File: config.mk
export PLATFORM = ihp-sg13g2
export DESIGN_NAME = kbd_cmd_seq_flat
export DESIGN_NICKNAME = d
export VERILOG_FILES = /design/src/rtl/kbd_cmd_seq_if.sv /design/src/rtl/kbd_cmd_seq.sv /design/src/flat_wrapper.sv
export SDC_FILE = /design/constraint.sdc
export NUM_CORES = 1
export LEC_CHECK = 0
export BUFFER_PORTS_ARGS = -buffer_cell sg13g2_buf_2
export CORE_ASPECT_RATIO = 0.6
export CORE_UTILIZATION = 55
export DETAILED_ROUTE_END_ITERATION = 10
export HOLD_SLACK_MARGIN = 0.1
export PLACE_DENSITY = 0.86
export SYNTH_ARGS = -nofsm -noshare
export SYNTH_HDL_FRONTEND = slang
export SYNTH_SLANG_ARGS = --single-unit
export TNS_END_PERCENT = 100
File: constraint.sdc
create_clock -name clk -period 2.1 [get_ports clk]
set_input_delay 0 -clock clk [delete_from_list [all_inputs] [get_ports clk]]
set_output_delay 0 -clock clk [all_outputs]
set_load 0.01 [all_outputs]
File: src/rtl/kbd_cmd_seq_if.sv
// Byte-level link between the command sequencer and the PS/2 interface:
// transmit handshake plus the received-byte stream.
interface kbd_cmd_seq_if;
    logic [7:0] tx_data;
    logic       tx_start;
    logic       tx_done;
    logic       tx_err;
    logic [7:0] scode;
    logic       scode_en;

    modport master (
        output tx_data, tx_start,
        input  tx_done, tx_err, scode, scode_en
    );

    modport slave (
        input  tx_data, tx_start,
        output tx_done, tx_err, scode, scode_en
    );
endinterface

File: src/rtl/kbd_cmd_seq.sv
// Host-to-keyboard command sequencer: queues reset/LED/typematic requests,
// sends their byte lists with ACK/RESEND retry, and forwards unused scancodes.
module kbd_cmd_seq #(
    parameter logic [25:0] P_ACK_TMO   = 26'd1_000_000,
    parameter logic [25:0] P_BAT_TMO   = 26'd50_000_000,
    parameter logic [1:0]  P_MAX_RETRY = 2'd3
) (
    input  logic          clk,
    input  logic          rst_n,
    input  logic          req_rst,
    input  logic          req_led,
    input  logic [2:0]    led,
    input  logic          req_rate,
    input  logic [7:0]    rate,
    kbd_cmd_seq_if.master kbd,
    output logic [7:0]    fwd_code,
    output logic          fwd_en,
    output logic          busy,
    output logic          done,
    output logic          err,
    output logic [1:0]    err_code
);

    typedef enum logic [2:0] {
        S_IDLE, S_SEND, S_WAIT_TX, S_WAIT_ACK, S_RETRY, S_WAIT_BAT, S_DONE, S_ERR
    } state_t;

    typedef enum logic [1:0] {CMD_RST, CMD_LED, CMD_RATE} cmd_t;

    state_t      state, state_next;
    cmd_t        cmd, grant_cmd;
    logic        pend_rst, pend_led, pend_rate;
    logic [2:0]  led_arg;
    logic [7:0]  rate_arg, cur_arg, cur_byte;
    logic        idx;
    logic [1:0]  retry;
    logic [25:0] timer;
    logic [1:0]  err_code_next;
    logic        grant, last_byte, consumed;
    logic        rx_ack, rx_resend, rx_bat_ok, rx_bat_fail;

    assign grant       = (state == S_IDLE) && (pend_rst || pend_led || pend_rate);
    assign last_byte   = (cmd == CMD_RST) || idx;
    assign rx_ack      = kbd.scode_en && (kbd.scode == 8'hFA);
    assign rx_resend   = kbd.scode_en && (kbd.scode == 8'hFE);
    assign rx_bat_ok   = kbd.scode_en && (kbd.scode == 8'hAA);
    assign rx_bat_fail = kbd.scode_en && (kbd.scode == 8'hFC);
    assign consumed    = ((state == S_WAIT_ACK) && (rx_ack || rx_resend)) ||
                         ((state == S_WAIT_BAT) && (rx_bat_ok || rx_bat_fail));

    always_comb begin
        if (pend_rst)      grant_cmd = CMD_RST;
        else if (pend_led) grant_cmd = CMD_LED;
        else               grant_cmd = CMD_RATE;
    end

    always_comb begin
        case (cmd)
            CMD_RST: cur_byte = 8'hFF;
            CMD_LED: cur_byte = idx ? cur_arg : 8'hED;
            default: cur_byte = idx ? cur_arg : 8'hF3;
        endcase
    end

    // A request in the same cycle as its grant keeps the flag set.
    always_ff @(posedge clk) begin
        if (!rst_n) begin
            pend_rst  <= 1'b0;
            pend_led  <= 1'b0;
            pend_rate <= 1'b0;
            led_arg   <= 3'd0;
            rate_arg  <= 8'd0;
        end else begin
            if (req_rst)
                pend_rst <= 1'b1;
            else if (grant && grant_cmd == CMD_RST)
                pend_rst <= 1'b0;
            if (req_led) begin
                pend_led <= 1'b1;
                led_arg  <= led;
            end else if (grant && grant_cmd == CMD_LED) begin
                pend_led <= 1'b0;
            end
            if (req_rate) begin
                pend_rate <= 1'b1;
                rate_arg  <= rate;
            end else if (grant && grant_cmd == CMD_RATE) begin
                pend_rate <= 1'b0;
            end
        end
    end

    always_ff @(posedge clk) begin
        if (!rst_n) state <= S_IDLE;
        else        state <= state_next;
    end

    always_comb begin
        state_next    = state;
        err_code_next = err_code;
        case (state)
            S_IDLE:    if (grant) state_next = S_SEND;
            S_SEND:    state_next = S_WAIT_TX;
            S_WAIT_TX: begin
                if (kbd.tx_done)     state_next = S_WAIT_ACK;
                else if (kbd.tx_err) state_next = S_RETRY;
            end
            S_WAIT_ACK: begin
                if (rx_ack) begin
                    if (!last_byte)          state_next = S_SEND;
                    else if (cmd == CMD_RST) state_next = S_WAIT_BAT;
                    else                     state_next = S_DONE;
                end else if (rx_resend || timer >= P_ACK_TMO) begin
                    state_next = S_RETRY;
                end
            end
            S_RETRY: begin
                if (retry == P_MAX_RETRY) begin
                    state_next    = S_ERR;
                    err_code_next = 2'd1;
                end else begin
                    state_next = S_SEND;
                end
            end
            S_WAIT_BAT: begin
                if (rx_bat_ok) begin
                    state_next = S_DONE;
                end else if (rx_bat_fail) begin
                    state_next    = S_ERR;
                    err_code_next = 2'd2;
                end else if (timer >= P_BAT_TMO) begin
                    state_next    = S_ERR;
                    err_code_next = 2'd3;
                end
            end
            S_DONE:    state_next = S_IDLE;
            S_ERR:     state_next = S_IDLE;
        endcase
    end

    always_comb begin
        kbd.tx_start = (state == S_SEND);
        kbd.tx_data  = (state == S_SEND) ? cur_byte : 8'h00;
        busy         = (state != S_IDLE);
        done         = (state == S_DONE);
        err          = (state == S_ERR);
    end

    // The argument is frozen at grant so later requests cannot alter a sequence in flight.
    always_ff @(posedge clk) begin
        if (!rst_n) begin
            cmd      <= CMD_RST;
            cur_arg  <= 8'd0;
            idx      <= 1'b0;
            retry    <= 2'd0;
            timer    <= 26'd0;
            err_code <= 2'd0;
            fwd_code <= 8'd0;
            fwd_en   <= 1'b0;
        end else begin
            err_code <= err_code_next;
            if (grant) begin
                cmd   <= grant_cmd;
                idx   <= 1'b0;
                retry <= 2'd0;
                case (grant_cmd)
                    CMD_LED:  cur_arg <= {5'b0, led_arg};
                    CMD_RATE: cur_arg <= rate_arg;
                    default:  cur_arg <= 8'h00;
                endcase
            end
            if (state == S_WAIT_ACK && rx_ack) begin
                idx   <= idx + 1'b1;
                retry <= 2'd0;
            end
            if (state == S_RETRY && retry != P_MAX_RETRY)
                retry <= retry + 2'd1;
            if ((state_next == S_WAIT_ACK && state != S_WAIT_ACK) ||
                (state_next == S_WAIT_BAT && state != S_WAIT_BAT))
                timer <= 26'd0;
            else if ((state == S_WAIT_ACK || state == S_WAIT_BAT) && timer != 26'h3FF_FFFF)
                timer <= timer + 26'd1;
            fwd_en <= kbd.scode_en && !consumed;
            if (kbd.scode_en && !consumed)
                fwd_code <= kbd.scode;
        end
    end

endmodule

File: src/flat_wrapper.sv
// flat-port wrapper written by rule: the top's interface ports become plain ports
module kbd_cmd_seq_flat 
#(
    parameter logic [25:0] P_ACK_TMO   = 26'd1_000_000,
    parameter logic [25:0] P_BAT_TMO   = 26'd50_000_000,
    parameter logic [1:0]  P_MAX_RETRY = 2'd3
)
  (clk, rst_n, req_rst, req_led, led, req_rate, rate, fwd_code, fwd_en, busy, done, err, err_code, kbd_tx_data, kbd_tx_start, kbd_tx_done, kbd_tx_err, kbd_scode, kbd_scode_en);
  kbd_cmd_seq_if kbd_i ();
  input  logic clk;
  input  logic rst_n;
  input  logic req_rst;
  input  logic req_led;
  input  logic [2:0] led;
  input  logic req_rate;
  input  logic [7:0] rate;
  output logic [7:0] fwd_code;
  output logic fwd_en;
  output logic busy;
  output logic done;
  output logic err;
  output logic [1:0] err_code;
  output wire logic [$bits(kbd_i.tx_data)-1:0] kbd_tx_data;
  output wire logic [$bits(kbd_i.tx_start)-1:0] kbd_tx_start;
  input wire logic [$bits(kbd_i.tx_done)-1:0] kbd_tx_done;
  input wire logic [$bits(kbd_i.tx_err)-1:0] kbd_tx_err;
  input wire logic [$bits(kbd_i.scode)-1:0] kbd_scode;
  input wire logic [$bits(kbd_i.scode_en)-1:0] kbd_scode_en;
  assign kbd_tx_data = kbd_i.tx_data;
  assign kbd_tx_start = kbd_i.tx_start;
  assign kbd_i.tx_done = kbd_tx_done;
  assign kbd_i.tx_err = kbd_tx_err;
  assign kbd_i.scode = kbd_scode;
  assign kbd_i.scode_en = kbd_scode_en;
  kbd_cmd_seq #(.P_ACK_TMO(P_ACK_TMO), .P_BAT_TMO(P_BAT_TMO), .P_MAX_RETRY(P_MAX_RETRY)) u_core (.clk(clk), .rst_n(rst_n), .req_rst(req_rst), .req_led(req_led), .led(led), .req_rate(req_rate), .rate(rate), .kbd(kbd_i), .fwd_code(fwd_code), .fwd_en(fwd_en), .busy(busy), .done(done), .err(err), .err_code(err_code));
endmodule
==> key figures, run 1 <==
Run status
  – Status: finished, violations left
  – Violated checks: fanout limit

STA
  – Fmax achieved: ~0.53 GHz
  – Sum Neg Setup Slack: 0 ns
  – Hold WS: a little under 0.2 ns
  – Period utilisation layout: 0.9002
  – Max-fanout violation count: 1
  – Skew final: ~0.0057 ns
  – Min Tclk post-route: around 1.9 ns
  – Relative slew slack: 0.8208
  – Slew Viols, Final: 0
  – Final setup vio count: 0
  – RSZ-0062 raised after global routing: false
  – Worst Max-Slew Pin Slew: between 0.4 and 0.5 ns
  – Final hold viol count: 0

Cells and area
  – # fillers: 403
  – Commonest non-fill, non-tap cells in the layout: 67 x dfrbpq_1, 67 x tiehi, 51 x buf_2
  – Layout area overhead: 36.66%
  – Inserted Diodes: 0
  – Share of cells above drive strength 1: 0.1619
  – Non-filler instance count after layout: 593
  – Layout net count: between 600 and 700

Clock tree
  – TritonCTS clock tree: built
  – Gates resized, CTS repair: 0
  – H-tree Lvls: 4
  – Clk Latency, worst-skew pair: 0.29 ns
  – Hold-fix buffers, CTS: 41
  – TritonCTS buffer count: 17
  – Setup Fix Bufs, Post-CTS: 0
  – Clock transition at path regs: 0.03 ns
  – Clock Tree Buf Depth: 2
  – CTS Sinks: 67
  – CTS root buffer: buf_8

Detailed routing
  – Residual DRC: 0
  – First-pass DRT Iterations: 4
  – Antenna viol nets, final: 0
  – Routed len/inst: roughly 25 um
  – Iteration-0 DRC Markers: approximately 200
  – Routed WL: 14.68 mm
  – Routed vias/inst: between 5 and 6
  – Via Count: 3406

Global route
  – Number of global-route vias before repair: between 3000 and 4000
  – GRT Residual Overflow: 0
  – Largest net degree at the start of global routing: 17
  – First-pass GRT wire length: around 23 mm
  – Initial antenna violation count: 0
  – Gr usage total: 0.09844

Worst setup path
  – Slowest stage delay, CP: about 0.37 ns
  – Slowest CP cell: o21ai_1
  – CP Class: in2reg
  – Type of origin of the critical path: input pin
  – CP Data Required Time: around 2.3 ns
  – Critical Path End Type: flop
  – CP arrival: approximately 2.1 ns
  – Crit path max fanout: 8
  – Critical Path, Cell by Cell: dlygate4sd3_1, buf_2, nand4_1, nor3_2, nand4_1, and2_1, o21ai_1, buf_2, nor2_2

Logic synthesis
  – Synth Instances: about 400
  – Synth Cell Area: approximately 0.0065 mm2
  – Synthesis Warnings: 1
  – Seq/Total Area, Yosys: 0.5024
  – Top cell type's share of synthesized area: 0.5024
  – Top cell type by total area after synthesis: dfrbpq_1
  – Number of synthesized register bits: 67
  – Mean post-synth cell area: 16.25 um2
  – Top cells by area, synth: dfrbpq_1 50%, a21oi_1 6.2%, nand2_1 4.0%
  – Distinct cells, synth: 34
  – Most used DFF post-synth: dfrbpq_1

Flow run
  – Max-cap violations: 0

Worst hold path
  – HP Class: in2reg

Die
  – Die Wd: 175.7 um
  – Die area: between 0.02 and 0.025 mm2
  – Initial Util: 0.5872
  – Tapcells: 0
  – Top-Level Pins: 50
  – Cell Rows: 21
  – Placeable Area: between 0.01 and 0.015 mm2
  – Overall die height: 119.4 um

Power
  – Pwr dens: about 430 mW/mm2
  – P_leak: 214.2 nW
  – Peak supply drop: 6624 uV

Placement
  – DP Cell Count: 522
  – Dpl hpwl: approximately 10 mm
  – GP Congestion: 0.5453
  – PortBufs: between 40 and 50
## registers in the layout, indices dropped and copies added, names as in the netlist
register,cells
u_core.timer,26
u_core.cur_arg,8
u_core.fwd_code,8
u_core.rate_arg,8
u_core.led_arg,3
u_core.state,3
u_core.cmd,2
u_core.err_code,2
u_core.retry,2
u_core.fwd_en,1
u_core.idx,1
u_core.pend_led,1
u_core.pend_rate,1
u_core.pend_rst,1
## path summary, 6_finish.rpt
check / slack [ns] / start / depth (start not counted) / end
setup / recovery: 0.21 / kbd_scode_en / 9 / u_core.timer[5]
hold reg to reg: 0.31 / u_core.err_code[1] / 2 / u_core.err_code[1]
hold / removal: 0.19 / kbd_tx_err / 6 / u_core.state[1]
setup reg to reg: 0.24 / u_core.state[1] / 8 / u_core.timer[5]
## power breakdown
group          internal, mW  total (mW)  switching, mW
registers              1.79        1.82         0.0303
logic                 0.177       0.424          0.247
clock network          1.16        1.63          0.469
## final cells by class
class / instances / area [um2] / area share
clock buffer: 17 / 749.3 / 0.08393
clock inverter: 13 / 70.76 / 0.007925
inverter: 15 / 83.46 / 0.009348
multi-input combinational: 302 / 2979 / 0.3337
sequential: 67 / 3282 / 0.3676
tie: 67 / 486.3 / 0.05446
timing repair buffer: 112 / 1277 / 0.1431
## routing by layer
metal / part of all wire / global-route usage / wire length (um)
Metal5: 0.0055 / 0.0006710 / 81
Metal3: 0.42 / 0.1468 / 6214
Metal2: 0.52 / 0.2576 / 7581
Metal4: 0.054 / 0.003550 / 797
## synthesized netlist by cell type (12+ instances only)
cell / n
nor3_1: 17
nand3_1: 19
inv_1: 14
nor2_2: 22
nand2_1: 36
xnor2_1: 12
a21oi_1: 45
nand2b_1: 16
and2_1: 17
dfrbpq_1: 67
nand4_1: 12
nor2_1: 33
## cells by family after synthesis
family	share of synthesized area
xor+xnor	0.04665
mux	0.02499
flops	0.5024
other cells	0.001111
simple gates	0.2849
buf+inv	0.04054
compound gates	0.09940
## worst max-delay path: cells and delay by family
kind / cells / cell delay [ns]
AOI/OAI and AO/OA: 1 / 0.37
and+or+nand+nor: 5 / 0.98
buffers and inverters: 3 / 0.71
## stage by stage
step | utilization | power, mW | area, um2 | setup slack (ns)
floorplan | - | 2.059 | 7013 | 0.8052
global placement | 0.6686 | 2.177 | 7439 | 0.4276
detailed placement | 0.6686 | 2.188 | 7439 | 0.3392
CTS | 0.8025 | 3.852 | 8929 | 0.2603
global route | 0.8025 | 3.982 | 8929 | 0.1352
finish | 0.8025 | 3.874 | 8929 | 0.2095
No activity file was read; power rests on OpenSTA's default activity.
==> inputs of run 2 (changes only) <==
CORE_UTILIZATION = 52   (was 55)
PLACE_DENSITY = 0.75   (was 0.86)
clock period = 1.6 ns   (was 2.1 ns; I/O delays follow)
==> key figures, run 2 (synthesis gave the netlist of run 1 again) <==
Run status
  – Status: finished, violations left (unchanged)
  – Violated checks: fanout limit (unchanged)

Worst setup path
  – CP Data Required Time: 1.77 ns (was 2.27 ns)
  – R2r worst-path depth: 6 (was 8)
  – Reg2reg end: u_core.timer[2] (was u_core.timer[5])
  – Critical Path End Type: flop (unchanged)
  – CP Class: in2reg (unchanged)
  – Crit path max fanout: 8 (unchanged)
  – CP arrival: 1.73 ns (was 2.06 ns)
  – Type of origin of the critical path: input pin (unchanged)
  – FF-to-FF setup slack: 0.07 ns (was 0.24 ns)
  – R2r startpoint: u_core.timer[18] (was u_core.state[1])

Clock tree
  – TritonCTS buffer count: 17 (unchanged)
  – TritonCTS clock tree: built (unchanged)
  – H-tree Lvls: 4 (unchanged)
  – Clock Tree Buf Depth: 2 (unchanged)
  – CTS Sinks: 67 (unchanged)
  – Clock transition at path regs: 0.03 ns (about the same)
  – Clk Latency, worst-skew pair: 0.29 ns (about the same)
  – CTS root buffer: buf_8 (unchanged)

STA
  – Final worst slack: 0.04715 ns (was 0.2095 ns)
  – Sum Neg Setup Slack: 0 ns (unchanged)
  – Skew final: 0.006282 ns (was 0.005689 ns)
  – Fmax achieved: roughly 0.64 GHz
  – Max-fanout violation count: 1 (unchanged)
  – Worst Max-Slew Pin Slew: 0.3192 ns (was 0.4494 ns)
  – Final hold viol count: 0 (unchanged)
  – Relative slew slack: 0.8727 (was 0.8208)
  – Min Tclk post-route: 1.553 ns
  – Slew Viols, Final: 0 (unchanged)
  – Period utilisation layout: 0.9705
  – Final setup vio count: 0 (unchanged)

Die
  – Die Wd: 179.7 um (was 175.7 um)
  – Die area: 0.02189 mm2 (was 0.02098 mm2)
  – Top-Level Pins: 50 (unchanged)
  – Overall die height: 121.8 um (was 119.4 um)
  – Tapcells: 0 (unchanged)
  – Cell Rows: 22 (was 21)
  – Placeable Area: 0.01198 mm2 (was 0.01113 mm2)
  – Initial Util: 0.5456 (was 0.5872)

Global route
  – GRT Residual Overflow: 0 (unchanged)
  – Gr usage total: 0.08818 (was 0.09844)
  – Initial antenna violation count: 0 (unchanged)
  – Largest net degree at the start of global routing: 17 (unchanged)
  – First-pass GRT wire length: 21.75 mm (was 23.05 mm)
  – Number of global-route vias before repair: 3473 (was 3500)

Detailed routing
  – First-pass DRT Iterations: 4 (unchanged)
  – Iteration-0 DRC Markers: 158 (was 197)
  – Antenna viol nets, final: 0 (unchanged)
  – Routed len/inst: 22.92 um (was 24.75 um)
  – Routed WL: 13.73 mm (was 14.68 mm)
  – Via Count: 3325 (was 3406)
  – Routed vias/inst: 5.551 (was 5.744)
  – Residual DRC: 0 (unchanged)

Power
  – P_leak: 254.2 nW (was 214.2 nW)
  – Total power: 5.074 mW (was 3.874 mW)
  – Pwr dens: 564.4 mW/mm2 (was 433.8 mW/mm2)
  – Peak supply drop: 22640 uV (was 6624 uV)

Worst hold path
  – Hold Path Depth: 4 (was 6)
  – HP Class: in2reg (unchanged)
  – Hold Crit Start: req_rst (was kbd_tx_err)
  – WHS Endpoint: u_core.pend_rst (was u_core.state[1])

Cells and area
  – Layout area overhead: 37.60% (was 36.66%)
  – Final Util: 0.7508 (was 0.8025)
  – Layout net count: 615 (was 609)
  – Most flop-heavy register: u_core.timer (unchanged)
  – Share of cells above drive strength 1: 0.1720 (was 0.1619)
  – Commonest non-fill, non-tap cells in the layout: 67 x dfrbpq_1, 67 x tiehi, 54 x buf_2 (was 67 x dfrbpq_1, 67 x tiehi, 51 x buf_2)
  – Max reg flops: 26 (unchanged)
  – Inserted Diodes: 0 (unchanged)

Placement
  – Dpl ws: 0.05609 ns (was 0.3392 ns)
  – PortBufs: 49 (unchanged)
  – Dpl hpwl: 9.502 mm (was 9.793 mm)
  – GP Congestion: 0.5545 (was 0.5453)

Flow run
  – Max-cap violations: 0 (unchanged)
-- run 2: cell types whose count changed in the layout (fill, tap and decap cells not counted), moves of 2 or more --
cell	delta
buf_1	+3
buf_2	+3
dlygate4sd3_1	-2
nor2b_1	-2
nor2b_2	+2
-- run 2: where the power goes --
group	switching, mW	internal, mW
Combinational	0.312	0.243
Sequential	0.0415	2.36
Clock	0.605	1.52
-- run 2: layout make-up --
cell class	count	area [um2]
Clock buffer	17	749.3
Clock inverter	13	70.76
Fill cell	515	2985
Inverter	15	83.46
Multi-Input combinational cell	302	2987
Sequential cell	67	3282
Tie cell	67	486.3
Timing Repair Buffer	118	1332
-- run 2: worst max path at each step --
| stage | start | to | slack, ns |
|---|---|---|---|
| detailed placement | u_core.state[1] | u_core.timer[25] | 0.06 |
| CTS | u_core.state[1] | u_core.timer[15] | 0.04 |
| global route | u_core.timer[17] | u_core.timer[9] | -0.03 |
| global placement | kbd_scode_en | u_core.timer[22] | 0.13 |
| floorplan | u_core.timer[22] | u_core.timer[7] | 0.31 |
| finish | rst_n | u_core.led_arg[2] | 0.05 |
-- run 2: critical path, cell delays in order --
cell and delay (ns):
dlygate4sd3_1 0.37, buf_2 0.11, inv_1 0.15, buf_1 0.20, buf_1 0.20, buf_1 0.21, a21oi_1 0.09, dlygate4sd3_1 0.39
-- run 2: metal layers --
layer / vias to the layer above / wire, um / global-route usage
Metal5: - / 40 / 0
Metal1: 1734 / - / -
Metal4: 3 / 270 / 0
Metal3: 64 / 6233 / 0.1471
Metal2: 1524 / 7187 / 0.2131
-- run 2: timing repair --
| action | 4_1_cts | 5_1_grt |
|---|---|---|
| setup buffers | 0 | 2 |
| setup endpoints to repair | 0 | 22 |
| gates resized for setup | 0 | 3 |
| endpoints found under the hold margin | 32 | 0 |
| hold buffers | 39 | 0 |
-- run 2: metrics by stage --
step,cells,area [um2],hold slack (ns)
final,599,8990,0.2430
after global routing,599,8990,0.2491
after CTS,597,8960,0.2310
after detailed placement,528,7503,0.1681
after global placement,528,7503,0.1660
after floorplan,468,7013,0.09454
==> inputs of run 3 (changes only) <==
CORE_UTILIZATION = 55   (was 52)
CTS_CLUSTER_DIAMETER = 150   (was default)
clock period = 1.49 ns   (was 1.6 ns; I/O delays follow)
==> key figures, run 3 (synthesis gave the netlist of run 1 again) <==
Run status
  – Status: finished, violations left (unchanged)
  – Violated checks: fanout limit (unchanged)

Worst setup path
  – Reg2reg end: u_core.timer[22] (was u_core.timer[2])
  – Setup crit start: req_rate (was rst_n)
  – Type of origin of the critical path: input pin (unchanged)
  – R2r startpoint: u_core.timer[20] (was u_core.timer[18])
  – FF-to-FF setup slack: 0.10 ns (was 0.07 ns)
  – Critical Path, Cell by Cell: dlygate4sd3_1, buf_2, buf_1, nand2_1, dlygate4sd3_1, a21oi_1, dlygate4sd3_1 (was dlygate4sd3_1, buf_2, inv_1, buf_1, buf_1, buf_1, a21oi_1, dlygate4sd3_1)
  – CP arrival: 1.58 ns (was 1.73 ns)
  – Crit path max fanout: 6 (was 8)
  – CP Data Required Time: 1.67 ns (was 1.77 ns)
  – Critical Path End Type: flop (unchanged)
  – CP Class: in2reg (unchanged)
  – Slowest stage delay, CP: 0.41 ns (was 0.39 ns)
  – R2r worst-path depth: 8 (was 6)
  – Most used cell, CP: dlygate4sd3_1 (was buf_1)
  – Slowest CP cell: dlygate4sd3_1 (unchanged)

Cells and area
  – Max reg flops: 26 (unchanged)
  – Layout net count: 631 (was 615)
  – Most flop-heavy register: u_core.timer (unchanged)
  – Inserted Diodes: 0 (unchanged)
  – Final Cell Area: 0.009224 mm2 (was 0.008990 mm2)
  – Commonest non-fill, non-tap cells in the layout: 67 x tiehi, 65 x dfrbpq_1, 52 x buf_2 (was 67 x dfrbpq_1, 67 x tiehi, 54 x buf_2)
  – Non-filler instance count after layout: 615 (was 599)
  – Layout area overhead: 41.18% (was 37.60%)
  – Share of cells above drive strength 1: 0.1772 (was 0.1720)
  – Commonest non-fill, non-tap cell in the layout: tiehi

Die
  – Placeable Area: 0.01113 mm2 (was 0.01198 mm2)
  – Die Wd: 175.7 um (was 179.7 um)
  – Cell Rows: 21 (was 22)
  – Top-Level Pins: 50 (unchanged)
  – Initial Util: 0.5872 (was 0.5456)
  – Tapcells: 0 (unchanged)
  – Overall die height: 119.4 um (was 121.8 um)
  – Die area: 0.02098 mm2 (was 0.02189 mm2)

Detailed routing
  – Antenna viol nets, final: 0 (unchanged)
  – Via Count: 3352 (was 3325)
  – Routed WL: 13.81 mm (was 13.73 mm)
  – Routed len/inst: 22.46 um (was 22.92 um)
  – Routed vias/inst: 5.450 (was 5.551)
  – Residual DRC: 0 (unchanged)
  – First-pass DRT Iterations: 4 (unchanged)
  – Iteration-0 DRC Markers: 218 (was 158)

STA
  – Final setup vio count: 0 (unchanged)
  – Max-fanout violation count: 1 (unchanged)
  – Fmax achieved: 0.7101 GHz
  – Min Tclk post-route: 1.408 ns
  – Slew Viols, Final: 0 (unchanged)
  – Final hold viol count: 0 (unchanged)
  – Sum Neg Setup Slack: 0 ns (unchanged)
  – Skew final: 0.01083 ns (was 0.006282 ns)
  – RSZ-0062 raised after global routing: false
  – Period utilisation layout: 0.9452
  – Hold WS: 0.2272 ns (was 0.2430 ns)
  – Relative slew slack: 0.8948 (was 0.8727)
  – Worst Max-Slew Pin Slew: 0.2637 ns (was 0.3192 ns)

Global route
  – Largest net degree at the start of global routing: 17 (unchanged)
  – First-pass GRT wire length: 21.97 mm (was 21.75 mm)
  – Gr usage total: 0.09292 (was 0.08818)
  – Number of global-route vias before repair: 3484 (was 3473)
  – Initial antenna violation count: 0 (unchanged)
  – GRT Residual Overflow: 0 (unchanged)

Power
  – Switch Pwr: 1.035 mW (was 0.9582 mW)
  – Peak supply drop: 6701 uV (was 22640 uV)
  – Total power: 5.483 mW (was 5.074 mW)
  – Clock power frac: 0.415 (was 0.418)
  – Pwr dens: 594.4 mW/mm2 (was 564.4 mW/mm2)
  – P_leak: 195.5 nW (was 254.2 nW)
  – Internal: 4.448 mW (was 4.116 mW)
  – Seq pwr share: 0.470 (was 0.472)
  – Net Sw Frac: 0.1888 (about the same)
  – Combinational share of power: 0.115 (was 0.109)

Flow run
  – Max-cap violations: 0 (unchanged)

Placement
  – GP Congestion: 0.5375 (was 0.5545)
  – DP Cell Count: 538 (was 528)
  – Dpl hpwl: 9.591 mm (was 9.502 mm)
  – PortBufs: 49 (unchanged)
  – Placed cell areas: 0.007610 mm2 (was 0.007503 mm2)

Clock tree
  – TritonCTS buffer count: 17 (unchanged)
  – CTS Sinks: 67 (unchanged)
  – Clk Latency, worst-skew pair: 0.29 ns (about the same)
  – H-tree Lvls: 4 (unchanged)
  – CTS root buffer: buf_8 (unchanged)
  – Clock Tree Buf Depth: 2 (unchanged)
  – Clock transition at path regs: 0.03 ns (about the same)
  – TritonCTS clock tree: built (unchanged)

Worst hold path
  – Hold Path Depth: 5 (was 4)
  – Hold Crit Start: kbd_scode[3] (was req_rst)
  – HP Class: in2reg (unchanged)
  – WHS Endpoint: u_core.err_code[0] (was u_core.pend_rst)
-- run 3: per-stage QoR --
step | setup slack, ns | util
finish | 0.08172 | 0.8291
detailed placement | 0.01390 | 0.6840
global route | 0.01718 | 0.8291
CTS | 0.001825 | 0.8232
global placement | 0.09141 | 0.6840
floorplan | 0.1952 | -
-- run 3: area by class of cell --
class                      count  area (um2)
fill                         411        1901
clock buffer                  17       749.3
tie                           67       486.3
clock inverter                13       70.76
timing repair buffer         134        1530
multi-input combinational    302        3019
inverter                      15       83.46
sequential                    67        3286
-- run 3: how the worst max path moves through the flow --
| stage | to |
|---|---|
| 3_3_place_gp | u_core.timer[20] |
| 2_1_floorplan | u_core.timer[7] |
| 3_5_place_dp | u_core.timer[22] |
| 6_report | u_core.rate_arg[2] |
| 5_1_grt | u_core.timer[11] |
| 4_1_cts | u_core.timer[22] |
-- run 3: what timing repair did --
item | CTS | global route
resized for setup | 1 | 7
setup endpoints to repair | 6 | 30
hold endpoints to repair | 30 | 0
hold buffers | 44 | 0
pin swaps | 1 | 4
setup buffers | 0 | 3
-- run 3: metal layers --
layer	vias to the layer above	wire (um)	global-route usage	share of wire
Metal4	2	479	0.001553	0.035
Metal2	1494	6969	0.2261	0.50
Metal5	-	4	0	0.00029
Metal1	1774	-	-	-
Metal3	82	6358	0.1532	0.46
-- run 3: critical path: cells and delay by family --
| kind | cells | cell delay [ns] |
|---|---|---|
| AND/OR/NAND/NOR | 1 | 0.09 |
| AO/OA/AOI/OAI | 1 | 0.08 |
| buffers and inverters | 5 | 1.39 |
-- run 3: power by group through the flow --
| stage | clock network, mW | registers (mW) | logic (mW) |
|---|---|---|---|
| finish | 2.28 | 2.58 | 0.631 |
| global route | 2.39 | 2.58 | 0.694 |
| CTS | 2.30 | 2.57 | 0.606 |
| detailed placement | 0 | 2.59 | 0.532 |
| global placement | 0 | 2.59 | 0.525 |
| floorplan | 0 | 2.58 | 0.321 |
